### config.mk
export PLATFORM = asap7
export DESIGN_NAME = rsa_vec_adder
export DESIGN_NICKNAME = d
export VERILOG_FILES = /design/src/rtl/rsa_adder_pkg.sv /design/src/rtl/rsa_lane_alu.sv /design/src/rtl/rsa_vec_adder.sv
export SDC_FILE = /design/constraint.sdc
export NUM_CORES = 1
export LEC_CHECK = 0
export ABC_AREA = 1
export ABC_CLOCK_PERIOD_IN_PS = 1490
export BUFFER_PORTS_ARGS = -buffer_cell BUFx2_ASAP7_75t_R
export CORE_MARGIN = 1
export CORE_UTILIZATION = 49
export CORNER = TC
export DETAILED_ROUTE_END_ITERATION = 8
export PLACE_DENSITY = 0.67
export RECOVER_POWER = 50
export SYNTH_ARGS = -nofsm -noshare
export SYNTH_HDL_FRONTEND = slang
export SYNTH_HIERARCHICAL = 1
export SYNTH_MINIMUM_KEEP_SIZE = 0
export SYNTH_SLANG_ARGS = --single-unit
### constraint.sdc
# times in ps, capacitances in fF
create_clock -name clk -period 1490 [get_ports clk]
set_clock_uncertainty 10 [all_clocks]
set_input_delay 298 -clock clk [delete_from_list [all_inputs] [get_ports clk]]
set_output_delay 298 -clock clk [all_outputs]
set_load 5 [all_outputs]
### src/rtl/rsa_adder_pkg.sv
// Shared definitions for the multi-lane RSA vector adder: mode codes,
// controller state encoding and the range check used by the final reduction.
package rsa_adder_pkg;

  localparam logic [2:0] MODE_NONE      = 3'b000;
  localparam logic [2:0] MODE_ADD       = 3'b001;
  localparam logic [2:0] MODE_C_MINUS_M = 3'b010;
  localparam logic [2:0] MODE_M_MINUS_C = 3'b011;
  localparam logic [2:0] MODE_ACC       = 3'b100;
  localparam logic [2:0] MODE_ACC_SUB   = 3'b101;

  typedef enum logic {
    ST_IDLE = 1'b0,
    ST_ACC  = 1'b1
  } state_e;

  // Width of the sign-extended value handed to the range check; lanes
  // extend their full-precision result to this width before calling it.
  localparam int unsigned RED_W = 64;

  // Returns {above_max, below_min} for a value against a dw-bit signed range.
  // Either bit set means the result overflows, whether it is clamped or wrapped.
  function automatic logic [1:0] range_chk(input logic signed [RED_W-1:0] v,
                                           input int unsigned dw);
    logic signed [RED_W-1:0] max_v;
    logic signed [RED_W-1:0] min_v;
    max_v = (64'sd1 <<< (dw - 1)) - 64'sd1;
    min_v = -(64'sd1 <<< (dw - 1));
    range_chk = {(v > max_v), (v < min_v)};
  endfunction

endpackage

### src/rtl/rsa_lane_alu.sv
// One lane of the vector adder: operand select, add/sub with a guard bit,
// wide accumulator, and reduction of the final value to RSA_DW with ovf.
module rsa_lane_alu
  import rsa_adder_pkg::*;
#(
  parameter int RSA_DW = 16,
  parameter int CNT_W  = 8,
  parameter bit SAT    = 1'b1
) (
  input  logic              clk,
  input  logic              rst_n,
  input  logic [2:0]        op_mode_i,
  input  logic [RSA_DW-1:0] m_i,
  input  logic [RSA_DW-1:0] c_i,
  input  logic              acc_en_i,
  input  logic              acc_first_i,
  input  logic              use_acc_i,
  output logic [RSA_DW-1:0] res_o,
  output logic              ovf_o
);

  localparam int TW = RSA_DW + 1;
  localparam int AW = RSA_DW + CNT_W + 1;

  localparam logic [RSA_DW-1:0] MAX_V = {1'b0, {(RSA_DW-1){1'b1}}};
  localparam logic [RSA_DW-1:0] MIN_V = {1'b1, {(RSA_DW-1){1'b0}}};

  logic signed [TW-1:0]    m_x, c_x, term;
  logic signed [AW-1:0]    term_x, acc_q, acc_d;
  logic signed [RED_W-1:0] full;
  logic [1:0]              rng;

  assign m_x    = {m_i[RSA_DW-1], m_i};
  assign c_x    = {c_i[RSA_DW-1], c_i};
  assign term_x = {{(AW-TW){term[TW-1]}}, term};

  // Element-wise term; reserved codes fall back to passing C through
  always_comb begin
    case (op_mode_i)
      MODE_ADD, MODE_ACC:           term = m_x + c_x;
      MODE_C_MINUS_M, MODE_ACC_SUB: term = c_x - m_x;
      MODE_M_MINUS_C:               term = m_x - c_x;
      default:                      term = c_x;
    endcase
  end

  // Running sum including the current beat; the first beat restarts it
  always_comb begin
    if (acc_first_i) acc_d = term_x;
    else             acc_d = acc_q + term_x;
  end

  // Pick the full-precision value and reduce it to the lane width
  always_comb begin
    if (use_acc_i) full = {{(RED_W-AW){acc_d[AW-1]}}, acc_d};
    else           full = {{(RED_W-TW){term[TW-1]}}, term};
    rng   = range_chk(full, RSA_DW);
    ovf_o = |rng;
    if (SAT && rng[1])      res_o = MAX_V;
    else if (SAT && rng[0]) res_o = MIN_V;
    else                    res_o = full[RSA_DW-1:0];
  end

  // Accumulator advances only on accepted accumulate beats
  always_ff @(posedge clk or negedge rst_n) begin
    if (!rst_n)        acc_q <= '0;
    else if (acc_en_i) acc_q <= acc_d;
  end

endmodule

### src/rtl/rsa_vec_adder.sv
// Multi-lane vector adder with accumulate modes and a single registered,
// backpressure-aware output stage.
//
//   state   | meaning
//   --------+-----------------------------------------------------------
//   ST_IDLE | no accumulation open; any beat starts a new operation
//   ST_ACC  | accumulation open; beats add to the sum until cnt hits len
module rsa_vec_adder
  import rsa_adder_pkg::*;
#(
  parameter int RSA_DW = 16,
  parameter int LANES  = 4,
  parameter bit SAT    = 1'b1,
  parameter int CNT_W  = 8
) (
  input  logic                    clk,
  input  logic                    sys_rst_n,
  input  logic                    in_valid,
  output logic                    in_ready,
  input  logic [2:0]              mode,
  input  logic [CNT_W-1:0]        acc_len,
  input  logic [LANES*RSA_DW-1:0] adder_M,
  input  logic [LANES*RSA_DW-1:0] adder_C,
  output logic                    out_valid,
  input  logic                    out_ready,
  output logic [LANES*RSA_DW-1:0] sum,
  output logic [LANES-1:0]        ovf
);

  localparam logic [CNT_W-1:0] CNT_ONE = CNT_W'(1);

  state_e                  state_q;
  logic [CNT_W-1:0]        cnt_q, len_q, len_in;
  logic [2:0]              mode_q, op_mode;
  logic                    out_valid_q;
  logic [LANES*RSA_DW-1:0] sum_q, res_w;
  logic [LANES-1:0]        ovf_q, ovf_w;
  logic                    is_acc_in, out_free, no_result, accept;
  logic                    acc_first, acc_beat, use_acc, last_beat, produce;

  assign len_in    = (acc_len == '0) ? CNT_ONE : acc_len;
  assign is_acc_in = (mode == MODE_ACC) || (mode == MODE_ACC_SUB);
  assign last_beat = (cnt_q == len_q - CNT_ONE);
  assign out_free  = !out_valid_q || out_ready;
  // A mid-accumulation beat never touches the output register, so it can be
  // taken even while a result is stalled downstream.
  assign no_result = (state_q == ST_ACC) && !last_beat;
  assign in_ready  = sys_rst_n && (out_free || no_result);
  assign accept    = in_valid && in_ready;

  assign use_acc   = (state_q == ST_ACC) || is_acc_in;
  assign op_mode   = (state_q == ST_ACC) ? mode_q : mode;
  assign acc_first = accept && (state_q == ST_IDLE) && is_acc_in;
  assign acc_beat  = accept && use_acc;

  // An accepted beat yields a result unless it opens or continues a longer accumulation
  always_comb begin
    produce = 1'b0;
    if (accept) begin
      if (state_q == ST_IDLE) produce = !is_acc_in || (len_in == CNT_ONE);
      else                    produce = last_beat;
    end
  end

  for (genvar g = 0; g < LANES; g++) begin : g_lane
    rsa_lane_alu #(
      .RSA_DW (RSA_DW),
      .CNT_W  (CNT_W),
      .SAT    (SAT)
    ) u_lane (
      .clk         (clk),
      .rst_n       (sys_rst_n),
      .op_mode_i   (op_mode),
      .m_i         (adder_M[g*RSA_DW +: RSA_DW]),
      .c_i         (adder_C[g*RSA_DW +: RSA_DW]),
      .acc_en_i    (acc_beat),
      .acc_first_i (acc_first),
      .use_acc_i   (use_acc),
      .res_o       (res_w[g*RSA_DW +: RSA_DW]),
      .ovf_o       (ovf_w[g])
    );
  end

  // Controller FSM, beat counter, latched mode/len and output register
  always_ff @(posedge clk or negedge sys_rst_n) begin
    if (!sys_rst_n) begin
      state_q     <= ST_IDLE;
      cnt_q       <= '0;
      len_q       <= CNT_ONE;
      mode_q      <= MODE_NONE;
      out_valid_q <= 1'b0;
      sum_q       <= '0;
      ovf_q       <= '0;
    end else begin
      if (produce) begin
        out_valid_q <= 1'b1;
        sum_q       <= res_w;
        ovf_q       <= ovf_w;
      end else if (out_ready) begin
        out_valid_q <= 1'b0;
      end

      if (accept) begin
        if (state_q == ST_IDLE) begin
          if (is_acc_in) begin
            mode_q <= mode;
            len_q  <= len_in;
            if (len_in == CNT_ONE) begin
              cnt_q <= '0;
            end else begin
              cnt_q   <= CNT_ONE;
              state_q <= ST_ACC;
            end
          end
        end else if (last_beat) begin
          cnt_q   <= '0;
          state_q <= ST_IDLE;
        end else begin
          cnt_q <= cnt_q + CNT_ONE;
        end
      end
    end
  end

  assign out_valid = out_valid_q;
  assign sum       = sum_q;
  assign ovf       = ovf_q;

endmodule

==> results_dict.tcl, run 1 <==
set metrics [dict create \
    avgSynthCellArea_um2 0.109 \
    place_congestion 0.580 \
    die_w_um 34.4 \
    placementRows 119 \
    finalSetupViolations 0 \
    cts_resized 0 \
    critical_path_class "input port to register" \
    post-route-min-period_ps 1274 \
    whs_path_depth 1 \
    synth_seq_area_share_pct 13.9 \
    finalCritPeriodShare_pct 85.5 \
    gr-total-overflow 0 \
    diodes 0 \
    post-cts-setup-buffers 0 \
    crit_path_start_kind "input port" \
    timing.critical_path.buf_inv 3 \
    cp_max_fo 17 \
    hpwlAfterDp_um 9100 \
    leakage_nw 357 \
    drt-m2-wl_um 4420 \
    clockRootBuffer "BUFx8" \
    finalNetCount 5123 \
    rsz0062_at_grt "no" \
    layout-drive-gt1-share_pct 18.2 \
    grt_use_total_pct 11.3 \
    synthFlopType "DFFASRHQNx1" \
    comb_power_share_pct 85.0 \
    peakVddDrop_v 0.00280 \
    die_h_um 34.4 \
    slew_violations 119 \
    slowest_stage "NAND3x2" \
    async_flop_share_pct 100 \
    cp_common_cell "OAI21x1" \
    dr.pass1.iters 4 \
    slew-limit-headroom_pct -35.9 \
    maxClockFrequency_mhz 785 \
    io_pins 213 \
    dpl_cell_area_um2 532 \
    routed_wl_um 11100 \
    hold_buffers 0 \
    cts_buffers 17 \
    r2r_cells 30 \
    finalInstanceArea_um2 540 \
    viasPerCell 7.28 \
    cp-end-kind "register" \
    outcome "finished with violations" \
    fp.coreArea_um2 1040 \
    areaGrowthSynthToFinish_pct 5.04 \
    synth.cell_area_um2 514 \
    grt_pass1_wl_um 17800 \
    grt_pass1_vias 35359 \
    p_clk_share_pct 5.0 \
    h-tree-depth 4 \
    layout_common_cells "724 x INVx1, 638 x OAI21x1, 606 x NOR2x1" \
    worstPathArrival_ps 1339 \
    clk_latency_ps 92 \
    synthDistinctLibCells 41 \
    hold_viol 0 \
    dr_wl_m3_um 5670 \
    clkTransAtPathRegs_ps 15 \
    design.die.area_um2 1180 \
    fin_ws_ps 216 \
    p_int_w 0.00134 \
    violations "max-slew violations" \
    hold_class "register to register" \
    p_sw_share_pct 57.7 \
    drv_cap 0 \
    cts_tree "done" \
    cts_max_path_buffers 2 \
    power_frac_seq_pct 10.0 \
    slowest_delay_ps 95 \
    path_depth 30 \
    start_util_pct 49.4 \
    grt_max_degree 90 \
    setup-tns-final_ps 0 \
    wl_per_cell_um 2.11 \
    crit_family "compound AO/OA/AOI/OAI gates" \
    drc 0 \
    wl_m4_um 840 \
    fillers 5872 \
    yosys_warnings 36 \
    ant_nets 0 \
    cts.sinks 189 \
    place_ws_ps 137 \
    worstMarginPinSlew_ps 435 \
    power.switching_w 0.00183 \
    final_common_cell "INVx1" \
    dr.first_iter.drc_count 464 \
    portBuffers 212 \
    vias 38315 \
    power_density_nw_per_um2 5860 \
    syn_inst 4697 \
    synth_seq_cells 189 \
    critical_path_required_ps 1555 \
]
[Yosys cell counts (all sizes together), types with 36 or more instances]
master	number	share of area (%)
AO21	270	4.6
AND2	160	2.7
XNOR2	41	1.3
OAI21	638	14
AND3	36	0.61
AOI21	494	11
NAND3	177	5.6
XOR2	218	6.9
INV	763	6.6
NOR2	629	11
DFFASRHQN	189	14
NAND2	616	11
BUF	199	3.4
OA21	72	1.4
[area by class of cell]
type / count / area (um^2) / share of cell area, %
multi-input combinational: 3541 / 390 / 72.3
clock buffer: 21 / 5.83 / 1.08
clock inverter: 11 / 1.84 / 0.340
tie: 189 / 8.27 / 1.53
tap: 298 / 8.69 / 1.61
inverter: 763 / 34.1 / 6.31
sequential: 189 / 71.6 / 13.3
timing repair buffer: 251 / 19.1 / 3.53
[kinds of logic (layout without fill, tap and decap cells)]
family          count (synthesis)  in the layout  synth area share, %
compound gates               1549           1549                 33.8
xor+xnor                      259            259                 8.14
fa+ha+maj                      51             51                 1.70
buf+inv                       962           1046                 10.0
flops                         189            189                 13.9
other cells                     5            189               0.0426
simple gates                 1682           1682                 32.3
[flip-flops by register name, indices dropped and copies added, names as in the netlist]
register,count
g_lane.u_lane/acc_q,100
sum,64
cnt_q,8
len_q,8
ovf,4
mode_q,3
out_valid,1
state_q,1
[worst paths after layout]
path                       slack, ps      start                        end
min in group asynchronous        285  sys_rst_n  g_lane[0].u_lane/acc_q[4]
hold reg to reg                   47  mode_q[2]                  mode_q[2]
setup reg to reg                 314    state_q                    sum[55]
hold / removal                    47  mode_q[2]                  mode_q[2]
setup / recovery                 216    mode[1]                    sum[55]
max in group asynchronous        987  sys_rst_n                   len_q[0]
[routing by layer]
metal	part of all wire, %	vias up	global-route usage (%)
M1	-	15296	-
M2	40	21261	27.4
M3	51	1589	24.1
M4	7.6	169	1.66
M5	1.5	0	1.55
M6	0	0	0
M7	0	-	0
[power groups by stage]
stage	Clock [W]	Sequential (W)	Combinational, W
after detailed placement	0	0.000319	0.00268
after global placement	0	0.000318	0.00267
after global routing	0.000166	0.000321	0.00282
after floorplan	0	0.000308	0.00243
after CTS	0.000161	0.000316	0.00269
final	0.000160	0.000316	0.00269
[through the flow]
stage / hold WS (ps) / instances / utilization, % / power, W
after floorplan: 46.1 / 4881 / - / 0.00274
after global placement: 47.6 / 5231 / 51.2 / 0.00299
after detailed placement: 48.2 / 5231 / 51.2 / 0.00300
after CTS: 47.7 / 5263 / 52.0 / 0.00317
after global routing: 48.7 / 5263 / 51.9 / 0.00331
final: 47.3 / 5263 / 51.9 / 0.00316
(Power assumes the default switching activity.)
==> run 2: changes to the inputs <==
- REMOVE_ABC_BUFFERS: default -> 1
==> results_dict.tcl, run 2 (synthesis gave the netlist of run 1 again) <==
set metrics [dict create \
    drv_cap 0 \
    timing.critical_path.buf_inv 4 \
    final_common_cell "INVx1" \
    grt_use_total_pct 11.1 \
    slew_violations 93 \
    fin_ws_ps 213 \
    die_h_um 34.4 \
    diodes 0 \
    cp_max_fo 16 \
    r2r_slack_ps 319 \
    dr.pass1.iters 4 \
    cts_resized 0 \
    clk_latency_ps 88 \
    io_pins 213 \
    hold_buffers 0 \
    clockRootBuffer "BUFx8" \
    critical_path_class "input port to register" \
    leakage_nw 357 \
    hpwlAfterDp_um 8910 \
    hold_viol 0 \
    grt_pass1_wl_um 17500 \
    layout-drive-gt1-share_pct 18.1 \
    clkTransAtPathRegs_ps 15 \
    dr.first_iter.drc_count 524 \
    total_power_w 0.00316 \
    slowest_delay_ps 94 \
    maxClockFrequency_mhz 783 \
    place_congestion 0.592 \
    slew-limit-headroom_pct -52.8 \
    finalSetupViolations 0 \
    setup-tns-final_ps 0 \
    worstMarginPinSlew_ps 489 \
    cts_tree "done" \
    portBuffers 212 \
    viasPerCell 7.29 \
    vias 38335 \
    placementRows 119 \
    post-cts-setup-buffers 0 \
    violations "max-slew violations" \
    crit_path_start_kind "input port" \
    h-tree-depth 4 \
    finalNetCount 5117 \
    gr-total-overflow 0 \
    slowest_stage "OAI21x1" \
    fp.coreArea_um2 1040 \
    cts_max_path_buffers 2 \
    post-route-min-period_ps 1277 \
    cp-end-kind "register" \
    areaGrowthSynthToFinish_pct 5.04 \
    routed_wl_um 10900 \
    regMostFlops "g_lane.u_lane/acc_q" \
    place_ws_ps 137 \
    ant_nets 0 \
    hold_class "register to register" \
    crit_family "compound AO/OA/AOI/OAI gates" \
    worstPathArrival_ps 1338 \
    grt_pass1_vias 35323 \
    largest_reg_flops 100 \
    finalCritPeriodShare_pct 85.7 \
    grt_max_degree 110 \
    peakVddDrop_v 0.00272 \
    cts.sinks 189 \
    layout_common_cells "724 x INVx1, 638 x OAI21x1, 606 x NOR2x1" \
    design.die.area_um2 1180 \
    outcome "finished with violations" \
    wl_per_cell_um 2.08 \
    power_density_nw_per_um2 5850 \
    whs_ps 49.4 \
    critical_path_required_ps 1551 \
    rsz0062_at_grt "no" \
    die_w_um 34.4 \
    cts_buffers 17 \
    start_util_pct 49.4 \
    drc 0 \
]
[run 2: changes by cell type in the layout (fill, tap and decap cells not counted), moves of 2 or more]
| cell | delta |
|---|---|
| BUFx3 | -9 |
| CKINVDCx5p33 | -2 |
| BUFx10 | +2 |
| BUFx6f | +2 |
| BUFx2 | -3 |
[run 2: cell type report]
cell class                      instances  area (um^2)
Clock buffer                           19         5.69
Clock inverter                         13         2.08
Fill cell                            5933          499
Inverter                              763         34.1
Multi-Input combinational cell       3541          390
Sequential cell                       189         71.6
Tap cell                              298         8.69
Tie cell                              189         8.27
Timing Repair Buffer                  245         18.9
[run 2: worst reg2reg max path, delay by kind of cell (launching register included)]
| family | cells | stage delay [ps] |
|---|---|---|
| flops | 1 | 104 |
| xor+xnor | 1 | 37 |
| simple gates | 17 | 424 |
| buf+inv | 3 | 118 |
| compound gates | 10 | 469 |
[run 2: report_power, final]
part,leakage [nW],switching [W],total (W),internal (W)
clock network,10.9,0.0000744,0.000162,0.0000871
logic,314,0.00168,0.00268,0.000999
registers,32.2,0.0000673,0.000317,0.000249
[run 2: final timing paths]
path,cells past startpoint,to,startpoint
worst min-delay path,1,mode_q[2],mode_q[2]
worst max register to register,31,sum[53],state_q
min in group asynchronous,1,g_lane[2].u_lane/acc_q[16],sys_rst_n
max in group asynchronous,3,g_lane[0].u_lane/acc_q[10],sys_rst_n
worst max-delay path,31,sum[53],mode[2]
worst min register to register,1,mode_q[2],mode_q[2]
[run 2: per-layer routing]
| metal | part of all wire (%) | routed length [um] | global-route usage (%) |
|---|---|---|---|
| M7 | 0 | 0 | 0 |
| M6 | 0 | 0 | 0 |
| M5 | 2.0 | 218 | 1.81 |
| M4 | 7.6 | 829 | 1.82 |
| M3 | 51 | 5560 | 23.5 |
| M2 | 40 | 4330 | 26.7 |
[run 2: through the flow]
| stage | cells | util, % | area (um^2) |
|---|---|---|---|
| global placement | 5225 | 51.2 | 532 |
| finish | 5257 | 51.9 | 540 |
| detailed placement | 5225 | 51.2 | 532 |
| global route | 5257 | 51.9 | 540 |
| floorplan | 4682 | - | 504 |
| CTS | 5257 | 52.0 | 540 |
==> run 3: changes to the inputs <==
- RECOVER_POWER: 50 -> 100
==> results_dict.tcl, run 3 (synthesis gave the netlist of run 1 again) <==
set metrics [dict create \
    die_w_um 34.4 \
    maxClockFrequency_mhz 737 \
    start_util_pct 49.4 \
    cts_tree "done" \
    slew_violations 164 \
    finalNetCount 5117 \
    cp-end-kind "register" \
    dr.first_iter.drc_count 544 \
    gr-total-overflow 0 \
    slowest_stage "OAI21x1" \
    peakVddDrop_v 0.00273 \
    cts.sinks 189 \
    cts_resized 0 \
    dr.pass1.iters 4 \
    fp.coreArea_um2 1040 \
    fin_util_pct 51.9 \
    post-cts-setup-buffers 0 \
    drc 0 \
    layout-drive-gt1-share_pct 17.9 \
    whs_ps 49.0 \
    leakage_nw 356 \
    rsz0062_at_grt "no" \
    wl_per_cell_um 2.08 \
    grt_pass1_wl_um 17500 \
    h-tree-depth 4 \
    hold_buffers 0 \
    clkTransAtPathRegs_ps 15 \
    critical_path_required_ps 1550 \
    vias 38349 \
    slew-limit-headroom_pct -61.6 \
    slowest_delay_ps 97 \
    place_congestion 0.592 \
    violations "max-capacitance violations, max-slew violations" \
    hold_class "register to register" \
    areaGrowthSynthToFinish_pct 4.92 \
    critical_path_class "input port to register" \
    power_density_nw_per_um2 5850 \
    cp_max_fo 25 \
    clockRootBuffer "BUFx8" \
    outcome "finished with violations" \
    grt_use_total_pct 11.1 \
    cts_max_path_buffers 2 \
    routed_wl_um 10900 \
    finalCritPeriodShare_pct 91.1 \
    die_h_um 34.4 \
    portBuffers 212 \
    crit_path_start_kind "input port" \
    diodes 0 \
    ant_nets 0 \
    io_pins 213 \
    drv_cap 1 \
    post-route-min-period_ps 1358 \
    design.die.area_um2 1180 \
    final_common_cell "INVx1" \
    hpwlAfterDp_um 8910 \
    placementRows 119 \
    regMostFlops "g_lane.u_lane/acc_q" \
    layout_common_cells "731 x INVx1, 638 x OAI21x1, 606 x NOR2x1" \
    worstMarginPinSlew_ps 517 \
    worstPathArrival_ps 1418 \
    viasPerCell 7.29 \
    hold_viol 0 \
    cts_buffers 17 \
    grt_pass1_vias 35323 \
    grt_max_degree 110 \
    clk_latency_ps 88 \
    largest_reg_flops 100 \
    finalSetupViolations 0 \
]
==> run 3: worst paths after layout <==
path / depth (start not counted) / to / slack [ps] / start
max: 32 / sum[32] / 132 / mode[2]
min: 1 / mode_q[2] / 49 / mode_q[2]
max reg2reg: 32 / sum[32] / 241 / state_q
min reg2reg: 1 / mode_q[2] / 49 / mode_q[2]
max in group asynchronous: 3 / g_lane[0].u_lane/acc_q[10] / 806 / sys_rst_n
min in group asynchronous: 1 / g_lane[2].u_lane/acc_q[16] / 239 / sys_rst_n
==> run 3: critical path, delay by kind of cell <==
kind | cells | cell delay (ps)
AO/OA/AOI/OAI | 14 | 458
buffers and inverters | 8 | 303
AND/OR/NAND/NOR | 10 | 298
==> run 3: final cells by class <==
class / count / area [um^2]
Multi-Input combinational cell: 3541 / 390
Tap cell: 298 / 8.69
Sequential cell: 189 / 71.6
Tie cell: 189 / 8.27
Clock buffer: 19 / 5.69
Timing Repair Buffer: 245 / 18.7
Fill cell: 5939 / 500
Inverter: 763 / 34.0
Clock inverter: 13 / 2.08
==> run 3: through the flow <==
stage          power, W  area [um^2]  instances  setup WS (ps)  TNS [ps]
6_report        0.00316          539       5257            132         0
3_3_place_gp    0.00298          532       5225            148         0
3_5_place_dp    0.00300          532       5225            137         0
4_1_cts         0.00316          540       5257            220         0
5_1_grt         0.00330          539       5257           90.3         0
2_1_floorplan   0.00270          504       4682           -322    -16303
==> run 3: metal layers <==
| layer | vias to the layer above | routed length [um] | global-route usage [%] |
|---|---|---|---|
| M7 | - | 0 | 0 |
| M6 | 0 | 0 | 0 |
| M4 | 155 | 819 | 1.82 |
| M3 | 1531 | 5550 | 23.5 |
| M1 | 15283 | - | - |
| M2 | 21380 | 4340 | 26.7 |
| M5 | 0 | 219 | 1.81 |
==> run 3: report_power, final <==
group	switching [W]	internal [W]	total [W]	leakage, nW
registers	0.0000674	0.000249	0.000317	32.2
logic	0.00168	0.000999	0.00268	313
clock network	0.0000746	0.0000871	0.000162	10.9
total	0.00182	0.00134	0.00316	356
